`src/rtl/alu_pkg.sv`:
```
// alu_pkg: opcodes and FSM encodings shared by the arbiter and the alu.
package alu_pkg;
  localparam logic [2:0] ALU_ADD = 3'b000;
  localparam logic [2:0] ALU_SUB = 3'b001;
  localparam logic [2:0] ALU_AND = 3'b010;
  localparam logic [2:0] ALU_OR  = 3'b011;
  localparam logic [2:0] ALU_SLT = 3'b101;
  typedef enum logic [1:0] {ST_IDLE, ST_EXEC, ST_RESP} state_t;
endpackage

```
`src/rtl/alu.sv`:
```
// alu: combinational add/sub/and/or/slt; undefined opcodes give zero with co=0.
module alu
  import alu_pkg::*;
#(
  parameter int n = 32
) (
  input  logic [2:0]   op,
  input  logic [n-1:0] x,
  input  logic [n-1:0] y,
  output logic [n-1:0] z,
  output logic         co,
  output logic         zero
);
  logic [n:0] sum, dif;
  assign sum  = {1'b0, x} + {1'b0, y};
  assign dif  = {1'b0, x} - {1'b0, y};
  assign zero = (z == '0);
  always_comb begin
    {co, z} = op == ALU_ADD ? sum :
              op == ALU_SUB ? dif :
              op == ALU_AND ? {1'b0, x & y} :
              op == ALU_OR  ? {1'b0, x | y} :
              op == ALU_SLT ? {{n{1'b0}}, x < y} : '0;
  end
endmodule

```
`src/rtl/alu_share_arb.sv`:
```
// alu_share_arb: round-robin sharing of one alu between two valid/ready
// requesters, with a registered result held until the consumer accepts it.
module alu_share_arb
  import alu_pkg::*;
#(
  parameter int N = 32
) (
  input  logic         clk,
  input  logic         rst_n,
  input  logic         req0_valid,
  output logic         req0_ready,
  input  logic [2:0]   req0_op,
  input  logic [N-1:0] req0_x,
  input  logic [N-1:0] req0_y,
  input  logic         req1_valid,
  output logic         req1_ready,
  input  logic [2:0]   req1_op,
  input  logic [N-1:0] req1_x,
  input  logic [N-1:0] req1_y,
  output logic         rsp_valid,
  input  logic         rsp_ready,
  output logic         rsp_id,
  output logic [N-1:0] rsp_z,
  output logic         rsp_co,
  output logic         rsp_zero,
  output logic         busy
);
  state_t state_q, state_d;
  logic rr_q, id_q, rsp_id_q, co_q, zero_q;
  logic [2:0] op_q;
  logic [N-1:0] x_q, y_q, z_q, alu_z;
  logic alu_co, alu_zero, win, grant;
  // A grant is possible when idle or when the held result is being accepted.
  assign grant = rst_n && (req0_valid || req1_valid) &&
                 (state_q == ST_IDLE || (state_q == ST_RESP && rsp_ready));
  assign win = (req0_valid && req1_valid) ? rr_q : req1_valid;
  always_ff @(posedge clk) begin
    if (!rst_n) state_q <= ST_IDLE;
    else state_q <= state_d;
  end
  always_comb begin
    state_d = state_q == ST_EXEC ? ST_RESP :
              grant ? ST_EXEC :
              (state_q == ST_RESP && !rsp_ready) ? ST_RESP : ST_IDLE;
  end
  always_comb begin
    req0_ready = grant && !win;
    req1_ready = grant && win;
    rsp_valid  = state_q == ST_RESP;
    busy       = state_q != ST_IDLE;
  end
  always_ff @(posedge clk) begin
    if (!rst_n) begin
      rr_q     <= 1'b0;
      id_q     <= 1'b0;
      op_q     <= '0;
      x_q      <= '0;
      y_q      <= '0;
      z_q      <= '0;
      co_q     <= 1'b0;
      zero_q   <= 1'b0;
      rsp_id_q <= 1'b0;
    end else begin
      if (grant) begin
        rr_q <= !win;
        id_q <= win;
        op_q <= win ? req1_op : req0_op;
        x_q  <= win ? req1_x : req0_x;
        y_q  <= win ? req1_y : req0_y;
      end
      if (state_q == ST_EXEC) begin
        z_q      <= alu_z;
        co_q     <= alu_co;
        zero_q   <= alu_zero;
        rsp_id_q <= id_q;
      end
    end
  end
  alu #(.n(N)) u_alu (
    .op  (op_q),
    .x   (x_q),
    .y   (y_q),
    .z   (alu_z),
    .co  (alu_co),
    .zero(alu_zero)
  );
  assign rsp_z    = z_q;
  assign rsp_co   = co_q;
  assign rsp_zero = zero_q;
  assign rsp_id   = rsp_id_q;
endmodule

```
`config.mk`:
```
export PLATFORM = ihp-sg13g2
export DESIGN_NAME = alu_share_arb
export DESIGN_NICKNAME = d
export VERILOG_FILES = /design/src/rtl/alu_pkg.sv /design/src/rtl/alu.sv /design/src/rtl/alu_share_arb.sv
export SDC_FILE = /design/constraint.sdc
export NUM_CORES = 1
export LEC_CHECK = 0
export BUFFER_PORTS_ARGS = -buffer_cell sg13g2_buf_2
export CORE_MARGIN = 20
export CORE_UTILIZATION = 54
export DETAILED_ROUTE_END_ITERATION = 10
export GPL_TIMING_DRIVEN = 0
export PLACE_DENSITY = 0.76
export SLEW_MARGIN = 15
export SYNTH_ARGS = -nofsm -noshare
export SYNTH_HDL_FRONTEND = slang
export SYNTH_SLANG_ARGS = --single-unit
export TNS_END_PERCENT = 10
```
`constraint.sdc`:
```
create_clock -name clk -period 2.3 [get_ports clk]
set_input_delay 0 -clock clk [delete_from_list [all_inputs] [get_ports clk]]
set_output_delay 0 -clock clk [all_outputs]
set_load 0.01 [all_outputs]
```
==> Word-level counts from Yosys, hierarchy flattened <==
Index checks and enable logic that the tools add are counted.
{ "classes": {"addsub": 2, "n_lt_le_gt_ge": 1, "eq_ne": 6, "n_mux": 12, "bitwise_logic": 3, "reduce_logical": 16} }
{ "op_table": {"columns": ["operator", "n"], "rows": [
  ["$mux W33", 4],
  ["$mux W32", 2],
  ["$add A32 B32 Y33", 1],
  ["$sub A32 B32 Y33", 1],
  ["$and A32 B32 Y32", 1],
  ["$logic_not A32 Y1", 1],
  ["$lt A32 B32 Y1", 1],
  ["$or A32 B32 Y32", 1],
  ["$logic_and A1 B1 Y1", 7],
  ["$eq A3 B2 Y1 const B", 2],
  ["$mux W2", 3],
  ["$eq A3 B1 Y1 const B", 1],
  ["$eq A3 B3 Y1 const B", 1],
  ["$logic_not A3 Y1", 1],
  ["$mux W3", 1],
  ["$eq A2 B1 Y1 const B", 1],
  ["$eq A2 B2 Y1 const B", 1],
  ["$logic_not A1 Y1", 2],
  ["$logic_not A2 Y1", 1],
  ["$logic_or A1 B1 Y1", 2],
  ["$mux W1", 2],
  ["$reduce_bool A2 Y1", 1],
  ["$reduce_or A2 Y1", 1],
  ["$not A1 Y1", 1]
]} }
{ "totals": {"regBits": 106, "input_bits": 139, "output_inout_bits": 39} }

==> Logic depth before layout (Yosys ltp) <==
Gate-level depths: netlist (run 1).
{ "depth": {"depth_word": 7, "mapped_depth": 16, "mapped_depth_nobuf": 13} }

==> Hierarchy <==
A second synthesis (run 1) with hierarchy kept.
{ "hier_totals": {"hier_cells": 1621, "hier_area_um2": 20166.1} }
{ "by_module_without_submodules": {"columns": ["module", "instances", "cells_per_inst", "area_per_inst_um2"], "rows": [
  ["alu", 1, 1096, 10337.5],
  ["alu_share_arb", 1, 525, 9828.6]
]} }

==> Worst setup path after synthesis (run 1) <==
OpenSTA, ideal clock, no wires.
{ "synth_timing": {"kind": "flip-flop to flip-flop", "startpoint": "register x_q[10]", "endpoint": "register zero_q (netlist: rsp_zero)", "setup_ps": 128, "arrival_ps": 2198, "setup_slack_ps": -26, "path_stages_with_launch": 16, "n_path_buf": 2, "synth_period_minus_slack_ps": 2326, "path_cell_list": "dfrbpq_1 -> buf_8 -> xnor2_1 -> or3_2 -> nor4_2 -> a221oi_1 -> buf_4 -> nand4_1 -> a221oi_1 -> nand3b_1 -> a221oi_1 -> nor3_1 -> mux2_1 -> nor4_1 -> nand4_1 -> o21ai_1"} }
{ "synth_between": {"elab_chain_len": 7, "word_cells_on_any_way": 11} }
{ "synth_rtl": {"columns": ["element", "line", "rtl"], "rows": [
  ["start: declaration", "alu_share_arb.sv:31", "logic [N-1:0] x_q, y_q, z_q, alu_z;"],
  ["start signal: assignment", "alu_share_arb.sv:68", "x_q <= win ? req1_x : req0_x;"],
  ["$lt A32 B32 Y1", "alu.sv:23", "op == ALU_SLT ? {{n{1'b0}}, x < y} : '0;"],
  ["$mux W1", "alu.sv:23", null],
  ["$mux W33", "alu.sv:22", "op == ALU_OR ? {1'b0, x | y} :"],
  ["$mux W33", "alu.sv:21", "op == ALU_AND ? {1'b0, x & y} :"],
  ["$mux W33", "alu.sv:20", "op == ALU_SUB ? dif :"],
  ["$mux W33 (*)", "alu.sv:19", "{co, z} = op == ALU_ADD ? sum :"],
  ["$logic_not A32 Y1 (*)", "alu.sv:17", "assign zero = (z == '0);"],
  ["end signal: assignment", "alu_share_arb.sv:74", "zero_q <= alu_zero;"],
  ["end: declaration", "alu_share_arb.sv:29", "logic rr_q, id_q, rsp_id_q, co_q, zero_q;"]
]} }
Mark *: on every way between the ends. The rest lies on a longest branch, timed or not.
A chain may end at the register's enable or synchronous reset.

==> Final worst setup path (run 1) <==
{ "layout_timing": {"startpoint": "register y_q[0]", "endpoint": "register zero_q (netlist: rsp_zero)"} }
{ "layout_between": {"elab_chain_len": 7, "word_cells_on_any_way": 11} }
{ "layout_rtl": {"columns": ["element", "line", "rtl"], "rows": [
  ["start: declaration", "alu_share_arb.sv:31", null],
  ["start signal: assignment", "alu_share_arb.sv:69", "y_q <= win ? req1_y : req0_y;"],
  ["$lt A32 B32 Y1", "alu.sv:23", null],
  ["$mux W1", "alu.sv:23", null],
  ["$mux W33", "alu.sv:22", null],
  ["$mux W33", "alu.sv:21", null],
  ["$mux W33", "alu.sv:20", null],
  ["$mux W33 (*)", "alu.sv:19", null],
  ["$logic_not A32 Y1 (*)", "alu.sv:17", null]
]} }
Marked as above.

==> results of run 1 <==
==> routing by layer <==
layer | wire (um) | track usage, % | part of all wire [%]
Metal2 | 30900 | 41.3 | 48
Metal5 | 522 | 0.295 | 0.80
Metal4 | 7790 | 2.37 | 12
Metal3 | 25800 | 23.0 | 40
==> metrics by stage <==
stage	TNS, ns	power [W]	setup WS (ns)	hold WS, ns
5_1_grt	-5.17	0.00684	-0.627	0.0137
3_3_place_gp	-2.76	0.00439	-0.649	0.175
3_5_place_dp	-8.19	0.00451	-0.996	0.176
2_1_floorplan	0	0.00390	0.0408	0.110
4_1_cts	-2.19	0.00647	-0.411	0.00528
6_report	-3.29	0.00661	-0.494	-0.00125
==> logic make-up after synthesis <==
kind of cell	after synthesis	synth area share, %
simple gates	710	32.0
buf+inv	201	9.72
xor+xnor	51	3.86
other cells	1	0.0379
flops	106	27.1
mux	14	1.33
compound gates	490	26.0
==> path summary, 6_finish.rpt <==
path | start | to | slack, ns | depth (start not counted)
max | y_q[0] | rsp_zero | -0.49 | 17
min | req1_y[31] | y_q[31] | -0.001 | 5
max reg2reg | y_q[0] | rsp_zero | -0.49 | 17
min reg2reg | rsp_z[21] | rsp_z[21] | 0.30 | 2
==> registers in the layout, summed over array words and instances, names as in the netlist <==
name      flops
op_q          3
rsp_zero      1
state_q       2
rsp_z        32
rr_q          1
y_q          32
rsp_id        1
x_q          32
rsp_co        1
id_q          1
==> layout make-up <==
type | count | area (sq um)
sequential | 106 | 5210
clock buffer | 17 | 749
inverter | 48 | 267
tie | 106 | 769
fill | 1646 | 8360
buffer | 148 | 1590
timing repair buffer | 524 | 5610
multi-input combinational | 1265 | 12300
clock inverter | 6 | 32.7
==> power breakdown <==
part           total [W]  switching [W]  internal [W]
combinational    0.00223        0.00125      0.000984
clock            0.00167       0.000620       0.00105
sequential       0.00270      0.0000479       0.00265
total            0.00661        0.00192       0.00469
==> placed cells by master (no fill, tap or decap), types with 8 or more instances in the layout <==
master / n
a21oi_1: 187
buf_2: 231
buf_8: 32
nor4_1: 22
and4_1: 10
a21o_1: 27
o21ai_1: 140
a22oi_1: 78
buf_4: 27
nand2_1: 190
and2_1: 33
nor2_1: 162
nor2b_1: 32
buf_16: 17
tiehi: 106
nand4_1: 26
or2_1: 26
mux2_1: 14
xor2_1: 19
nor3_1: 40
inv_1: 51
nand3b_1: 12
nand3_1: 49
buf_1: 253
nand2b_1: 56
xnor2_1: 32
dlygate4sd3_1: 129
dfrbpq_1: 99
nor4_2: 8
nor3_2: 8
a221oi_1: 48
==> worst reg2reg max path: cells and delay by family (launching register included) <==
kind / cells / stage delay, ns
muxes: 1 / 0.10
and+or+nand+nor: 5 / 0.84
DFF: 1 / 0.17
buffers and inverters: 4 / 0.44
AOI/OAI and AO/OA: 6 / 1.04
xor gates and xnor gates: 1 / 0.06
==> what timing repair did <==
item,in CTS,in global routing
hold buffers,129,0
hold endpoints to repair,68,0
setup buffers,88,21
gates resized for setup,80,36
pin swaps,50,31
setup endpoints to repair,22,23
==> flow_summary.yaml, run 1 <==
sta:
  fin_worst_skew_ns: 0.00403
  worst_pin_slew_ns: 0.326
  drv_fanout: 1
  rsz0062_at_grt: "yes"
  slew_headroom_pct: 87.0
  report.final.slew_viol_count: 0
  holdWs_ns: -0.00125
  setup_violations: 13
  fin_crit_ns: 2.79
  max_freq_mhz: 358
  fin_crit_sh_pct: 121
  setup_slack_ns: -0.494
  hold_violations: 1
finish:
  fin_area_sq_mm: 0.0265
  synthToLayoutAreaGrowth_pct: 38.3
  drive_gt1_share_pct: 16.5
  antenna_cells: 0
  nets: 2355
  utilization_pct: 76.0
  final_cells: 2220
placed_design:
  dpl.hpwl_um: 49600
  dpl_cell_area_sq_mm: 0.0223
  gp_congestion: 0.531
  io_buffer_count: 176
  place_inst: 1965
worst_setup_path:
  arrival_ns: 2.96
  cpLargestDelayFamily: "compound AO/OA/AOI/OAI gates"
  cp_slowest_cell: "a221oi_1"
  cp_num_buf_inv: 4
  cpPeakStageDelay_ns: 0.26
  cp.required_ns: 2.47
  path_class: "flop to flop"
  path_cells: "buf_2 -> nor2b_2 -> a21o_1 -> o21ai_1 -> buf_2 -> a221oi_1 -> a21o_1 -> buf_2 -> mux2_1 -> xnor2_1 -> o21ai_1 -> buf_1 -> and4_1 -> nand4_1 -> nor4_2 -> nand4_1 -> o21ai_1"
  path_max_fanout: 6
  cp-end-kind: "flop"
  worstSetupStartpointType: "flop"
outcome:
  status: "finished with violations"
  failed_checks: "hold timing, fanout limit, setup timing"
grt:
  overflow: 0
  grt_max_degree: 17
  grt_pass1_wl_um: 95800
  grt_util_all_layers_pct: 16.2
  grt_pass1_vias: 13400
  antenna_found_initial: 0
logic_synthesis:
  synthTopCellsByCount: "193 x nand2_1, 191 x a21oi_1, 168 x nor2_1"
  synth_top_area_share_pct: 27.1
  yosys.area.top_type: "dfrbpq_1"
  synthTopCellsByArea: "dfrbpq_1 27%, a21oi_1 9.0%, nand2_1 7.3%"
  ys_ff_latch: 106
  syn-cell-area_sq_mm: 0.0192
  synth_cell_type_count: 40
  syn_avg_cell_area_sq_um: 12.2
  synth.most_common_cell: "nand2_1"
  synthFlopType: "dfrbpq_1"
  yosysSeqAreaShare_pct: 27.1
  ys_warn_count: 1
  netlist_instances: 1573
cts:
  htree_levels: 4
  numClockSinks: 106
  clock_latency_ns: 0.31
  clk_pin_slew_ns: 0.03
  cts_tree: "built"
  cts_buffer_depth: 2
  cts_root_buf: "buf_8"
  cts_buffers: 17
power_and_ir_drop:
  irDropWorstVdd_v: 0.0101
  powerDensity_mw_per_mm2: 249
  p_leak_nw: 711
drt:
  antenna_left: 0
  num_vias: 14500
  drc_errors: 0
  dr.pass1.iters: 5
  via_per_inst: 6.53
  wl_per_cell_um: 29.3
  detailedRoute.firstIterationViolations: 1410
  drt_wl_total_um: 65000
floorplanning:
  nWellTaps: 0
  core_sq_mm: 0.0349
  dieWidth_um: 228
  die_area_sq_mm: 0.0521
  dieHeight_um: 228
  io_pins: 178
  rows: 49
  initial_utilization_pct: 55.0
worst_hold_path:
  hold_path_class: "input pin to flop"
job:
  maxCapViolations: 0
No activity file was read; power rests on OpenSTA's default activity.
==> run 2, diff against run 1 <==
Settings changed: GPL_TIMING_DRIVEN 0 to default.
==> run 2 against run 1 <==
The run ends with fanout limit, setup timing unresolved. Total power down 0.54%. Via count grew 1.4%. Sequential power is 2% higher. Critical path depth is the same.
==> flow_summary.yaml, run 2 (synthesis gave the netlist of run 1 again) <==
drt:
  antenna_left: 0
  drt_wl_total_um: 59700
  wl_metal2_um: 30200
  num_vias: 14700
  via_per_inst: 6.14
  drc_errors: 0
  wl_per_cell_um: 24.9
  wl_metal3_um: 23100
  highest-signal-layer: "Metal5"
  detailedRoute.firstIterationViolations: 1188
  dr_wl_metal4_um: 6290
  dr.pass1.iters: 5
floorplanning:
  dieWidth_um: 228
  nWellTaps: 0
  dieHeight_um: 228
  core_sq_mm: 0.0349
  die_area_sq_mm: 0.0521
  initial_utilization_pct: 55.0
  io_pins: 178
  rows: 49
finish:
  antenna_cells: 0
  fin_area_sq_mm: 0.0273
  final_common_cell: "buf_1"
  fill_cells: 1549
  synthToLayoutAreaGrowth_pct: 42.4
  final_cells: 2395
  final_cell_mix: "472 x buf_1, 224 x buf_2, 190 x nand2_1"
  nets: 2530
  drive_gt1_share_pct: 13.7
placed_design:
  io_buffer_count: 177
  gp_congestion: 0.540
  dpl.hpwl_um: 45500
  dpl_cell_area_sq_mm: 0.0236
  place_inst: 2177
  pre_cts_ws_ns: -0.287
cts:
  cts_root_buf: "buf_8"
  htree_levels: 4
  numClockSinks: 106
  clock_latency_ns: 0.31
  cts_buffer_depth: 2
  cts_tree: "built"
  clk_pin_slew_ns: 0.03
  cts_buffers: 17
worst_setup_path:
  path_max_fanout: 4
  cpLargestDelayFamily: "simple AND/OR/NAND/NOR gates"
  cp_num_buf_inv: 5
  rr_startpoint: "y_q[3]"
  cp-end-kind: "flop"
  cp.required_ns: 2.47
  rr_worst_depth: 17
  cpPeakStageDelay_ns: 0.20
  arrival_ns: 2.75
  crit_path_frequent_cell: "a221oi_1"
  path_cells: "buf_8 -> inv_2 -> a221oi_1 -> buf_2 -> a21o_1 -> a221oi_1 -> buf_2 -> buf_1 -> nand2_1 -> a22oi_1 -> mux2_1 -> a221oi_1 -> and4_1 -> nand4_1 -> nor4_2 -> nand4_1 -> o21ai_1"
  worstSetupStartpointType: "flop"
  ff2ff_setup_slack_ns: -0.28
  cp_slowest_cell: "dfrbpq_2"
  path_class: "flop to flop"
  r2r_end: "rsp_zero"
sta:
  report.final.slew_viol_count: 0
  setup_slack_ns: -0.277
  rsz0062_at_grt: "yes"
  fin_crit_sh_pct: 112
  worst_pin_slew_ns: 0.604
  fin_setup_tns_ns: -1.11
  setup_violations: 10
  max_freq_mhz: 388
  hold_violations: 0
  drv_fanout: 1
  fin_crit_ns: 2.58
  slew_headroom_pct: 75.9
  fin_worst_skew_ns: 0.00551
  holdWs_ns: 0.0612
job:
  maxCapViolations: 0
worst_hold_path:
  whs_path_depth: 5
  hold_path_class: "input pin to flop"
  hold_start: "req1_op[2]"
  worstHoldEndpoint: "op_q[2]"
power_and_ir_drop:
  p_int_w: 0.00473
  p_sw_w: 0.00184
  powerDensity_mw_per_mm2: 241
  p_leak_nw: 675
  swShare_pct: 28.1
  irDropWorstVdd_v: 0.0177
  power_frac_comb_pct: 33.1
  power.share.clock_pct: 25.1
  pwr-share-seq_pct: 41.8
grt:
  grt_util_all_layers_pct: 14.9
  antenna_found_initial: 0
  grt_pass1_wl_um: 91400
  grt_max_degree: 17
  grt_pass1_vias: 13700
  overflow: 0
outcome:
  failed_checks: "fanout limit, setup timing"
  status: "finished with violations"
## run 2: cell count changes in the layout (fill, tap and decap cells not counted), moves of 2 or more
| cell | delta |
|---|---|
| dfrbpq_2 | +11 |
| buf_8 | -20 |
| nor2b_1 | -2 |
| nor3_1 | +4 |
| dlygate4sd3_1 | +5 |
| nor3_2 | -4 |
| dfrbpq_1 | -11 |
| nor2_2 | +3 |
| buf_4 | -21 |
| nor2b_2 | +2 |
| nor2_1 | -3 |
| buf_1 | +219 |
| buf_2 | -7 |
## run 2: layout make-up
type                       instances  area, sq um  share of cell area [%]
sequential                       106         5230                    19.2
multi-input combinational       1265        12200                    44.9
timing repair buffer             847         7990                    29.3
clock inverter                     6         32.7                   0.120
clock buffer                      17          749                    2.75
tie                              106          769                    2.82
inverter                          48          267                   0.978
## run 2: repair_timing
action | CTS | global route
hold endpoints to repair | 71 | 0
hold buffers | 134 | 0
setup buffers | 57 | 24
pin swaps | 20 | 42
setup endpoints to repair | 8 | 62
resized for setup | 24 | 40
## run 2: routing by layer
metal	GRT usage, %	vias up
Metal1	-	7145
Metal2	39.8	6634
Metal3	20.7	909
Metal4	1.55	20
Metal5	0	-
## run 2: how the worst max path moves through the flow
stage | endpoint | startpoint | slack [ns] | cells past startpoint
2_1_floorplan | rsp_zero | y_q[10] | 0.04 | 15
3_3_place_gp | rsp_zero | x_q[9] | -0.16 | 14
3_5_place_dp | rsp_zero | y_q[3] | -0.29 | 15
4_1_cts | rsp_zero | y_q[3] | -0.18 | 16
5_1_grt | rsp_zero | y_q[3] | -0.45 | 18
6_report | rsp_zero | y_q[3] | -0.28 | 17
## run 2: power groups by stage
stage	clock network, W	registers (W)	logic [W]
floorplan	0	0.00271	0.00119
global placement	0	0.00276	0.00182
detailed placement	0	0.00276	0.00186
CTS	0.00166	0.00274	0.00206
global route	0.00172	0.00276	0.00236
finish	0.00165	0.00275	0.00217
## run 2: through the flow
stage               util (%)  power (W)
floorplan                  -    0.00390
global placement        67.7    0.00457
detailed placement      67.7    0.00462
CTS                     77.6    0.00647
global route            78.2    0.00684
finish                  78.2    0.00657
## run 2: tightest hold or removal path: cells and delay by family
kind | cells | cell delay [ns]
buffers and inverters | 1 | 0.06
and+or+nand+nor | 2 | 0.08
AOI/OAI and AO/OA | 2 | 0.19
==> run 3, diff against run 2 <==
Settings changed: CORE_UTILIZATION 54 to 65, CTS_CLUSTER_SIZE from default to 5, PLACE_DENSITY 0.76 to 0.9.
Clock period 2.3 ns to 3.3 ns, I/O delays scaled along.
==> run 3 against run 2 <==
The run ends with fanout limit unresolved. Critical path depth is 4 lower. Total power is 34% lower. Critical path type unchanged. Fmax is 16% lower. Highest routed layer unchanged. Sequential share of layout area is 2.5 points higher. Sequential power is 30% lower. Largest cell class unchanged. Clock skew is 0.00066 ns lower. Register-to-register slack better by 0.51 ns.
==> flow_summary.yaml, run 3 (synthesis gave the netlist of run 1 again) <==
worst_setup_path:
  path_max_fanout: 7
  cp_num_buf_inv: 0
  worstSetupStartpointType: "flop"
  cp-end-kind: "flop"
  path_class: "flop to flop"
  cpLargestDelayFamily: "compound AO/OA/AOI/OAI gates"
  cpPeakStageDelay_ns: 0.35
  arrival_ns: 3.24
  cp_slowest_cell: "a221oi_1"
  cp.required_ns: 3.47
  crit_path_frequent_cell: "a221oi_1"
  path_cells: "xnor2_1 -> a221oi_1 -> a221oi_1 -> or2_2 -> a22oi_1 -> a221oi_1 -> nand3b_1 -> a221oi_1 -> nor3_1 -> mux2_1 -> nor4_1 -> nand4_1 -> o21ai_1"
sta:
  slew_headroom_pct: 76.8
  fin_worst_skew_ns: 0.00485
  report.final.slew_viol_count: 0
  worst_pin_slew_ns: 0.582
  holdWs_ns: 0.124
  max_freq_mhz: 326
  fin_crit_sh_pct: 93.0
  fin_crit_ns: 3.07
  setup_violations: 0
  fin_setup_tns_ns: 0
  rsz0062_at_grt: "no"
  drv_fanout: 1
  hold_violations: 0
cts:
  htree_levels: 4
  cts_root_buf: "buf_8"
  cts_buffers: 17
  clk_pin_slew_ns: 0.03
  clock_latency_ns: 0.31
  cts_buffer_depth: 2
  numClockSinks: 106
  cts_tree: "built"
finish:
  fill_cells: 1111
  final_cell_mix: "193 x nand2_1, 191 x a21oi_1, 182 x buf_2"
  drive_gt1_share_pct: 11.1
  nets: 2139
  synthToLayoutAreaGrowth_pct: 25.2
  final_cells: 2004
  antenna_cells: 0
  fin_area_sq_mm: 0.0240
  final_common_cell: "nand2_1"
grt:
  overflow: 0
  grt_util_all_layers_pct: 16.9
  antenna_found_initial: 0
  grt_max_degree: 17
  grt_pass1_wl_um: 88500
  grt_pass1_vias: 12800
placed_design:
  dpl_cell_area_sq_mm: 0.0210
  dpl.hpwl_um: 40800
  gp_congestion: 0.565
  place_inst: 1843
  io_buffer_count: 177
power_and_ir_drop:
  powerDensity_mw_per_mm2: 180
  pwr-share-seq_pct: 44.3
  power.share.clock_pct: 26.5
  p_sw_w: 0.00122
  p_total_w: 0.00433
  p_leak_nw: 463
  swShare_pct: 28.1
  p_int_w: 0.00311
  power_frac_comb_pct: 29.1
  irDropWorstVdd_v: 0.00419
drt:
  via_per_inst: 6.99
  dr_wl_metal4_um: 9330
  dr.pass1.iters: 5
  drc_errors: 0
  antenna_left: 0
  detailedRoute.firstIterationViolations: 1393
  drt_wl_total_um: 58300
  wl_metal3_um: 21600
  wl_metal2_um: 27100
  num_vias: 14000
  wl_per_cell_um: 29.1
floorplanning:
  dieHeight_um: 212
  io_pins: 178
  dieWidth_um: 212
  nWellTaps: 0
  initial_utilization_pct: 67.2
  die_area_sq_mm: 0.0448
  rows: 44
  core_sq_mm: 0.0285
outcome:
  status: "finished with violations"
  failed_checks: "fanout limit"
worst_hold_path:
  hold_path_class: "input pin to flop"
job:
  maxCapViolations: 0
## run 3: cell count changes in the layout (fill, tap and decap cells not counted), moves of 5 or more
| cell | previous run | this run |
|---|---|---|
| buf_1 | 472 | 137 |
| nor2b_2 | 6 | 1 |
| buf_8 | 12 | 1 |
| nor2_2 | 9 | 0 |
| dfrbpq_1 | 88 | 106 |
| buf_4 | 6 | 1 |
| nor2_1 | 159 | 168 |
| dfrbpq_2 | 18 | 0 |
| nor2b_1 | 30 | 35 |
| buf_2 | 224 | 182 |
## run 3: final timing paths
| kind | start | end | slack [ns] | cells after the start |
|---|---|---|---|---|
| max | x_q[15] | rsp_zero | 0.23 | 13 |
| max reg2reg | x_q[15] | rsp_zero | 0.23 | 13 |
| min | req0_valid | y_q[18] | 0.12 | 4 |
| min reg2reg | rsp_z[22] | rsp_z[22] | 0.31 | 2 |
## run 3: power groups by stage
| stage | Clock [W] | Combinational (W) | Sequential (W) |
|---|---|---|---|
| final | 0.00115 | 0.00126 | 0.00192 |
| after global routing | 0.00120 | 0.00135 | 0.00192 |
| after detailed placement | 0 | 0.00108 | 0.00193 |
| after global placement | 0 | 0.00105 | 0.00192 |
| after CTS | 0.00114 | 0.00119 | 0.00191 |
| after floorplan | 0 | 0.000828 | 0.00189 |
## run 3: metrics by stage
step / util [%] / setup WS, ns
after detailed placement: 73.5 / 0.383
after global placement: 73.5 / 0.491
after global routing: 84.2 / 0.124
after CTS: 84.1 / 0.367
after floorplan: - / 0.974
final: 84.2 / 0.231
## run 3: routing by layer
metal | track usage [%] | share of wire, % | vias up
Metal5 | 0.0699 | 0.58 | -
Metal4 | 3.62 | 16 | 40
Metal1 | - | - | 6359
Metal3 | 22.1 | 37 | 1259
Metal2 | 44.9 | 46 | 6353
## run 3: repair_timing
action / 4_1_cts / 5_1_grt
setup buffers: 0 / 2
hold buffers: 136 / 0
setup endpoints to repair: 0 / 1
gates resized for setup: 0 / 0
endpoints found under the hold margin: 72 / 0
## run 3: cell type report
type	count	area [sq um]	share of cell area [%]
clock inverters	6	32.7	0.136
multi-input cells	1265	12100	50.4
tie cells	106	769	3.21
flip-flops and latches	106	5190	21.7
clock buffers	17	749	3.12
repair buffers	456	4880	20.3
inverters	48	265	1.10
## run 3: worst register-to-register path, stage by stage, from the launching register on
cell and delay, ns:
dfrbpq_1 0.27, xnor2_1 0.34, a221oi_1 0.15, a221oi_1 0.35
or2_2 0.20, a22oi_1 0.15, a221oi_1 0.24, nand3b_1 0.16
a221oi_1 0.11, nor3_1 0.19, mux2_1 0.21, nor4_1 0.23
nand4_1 0.20, o21ai_1 0.14
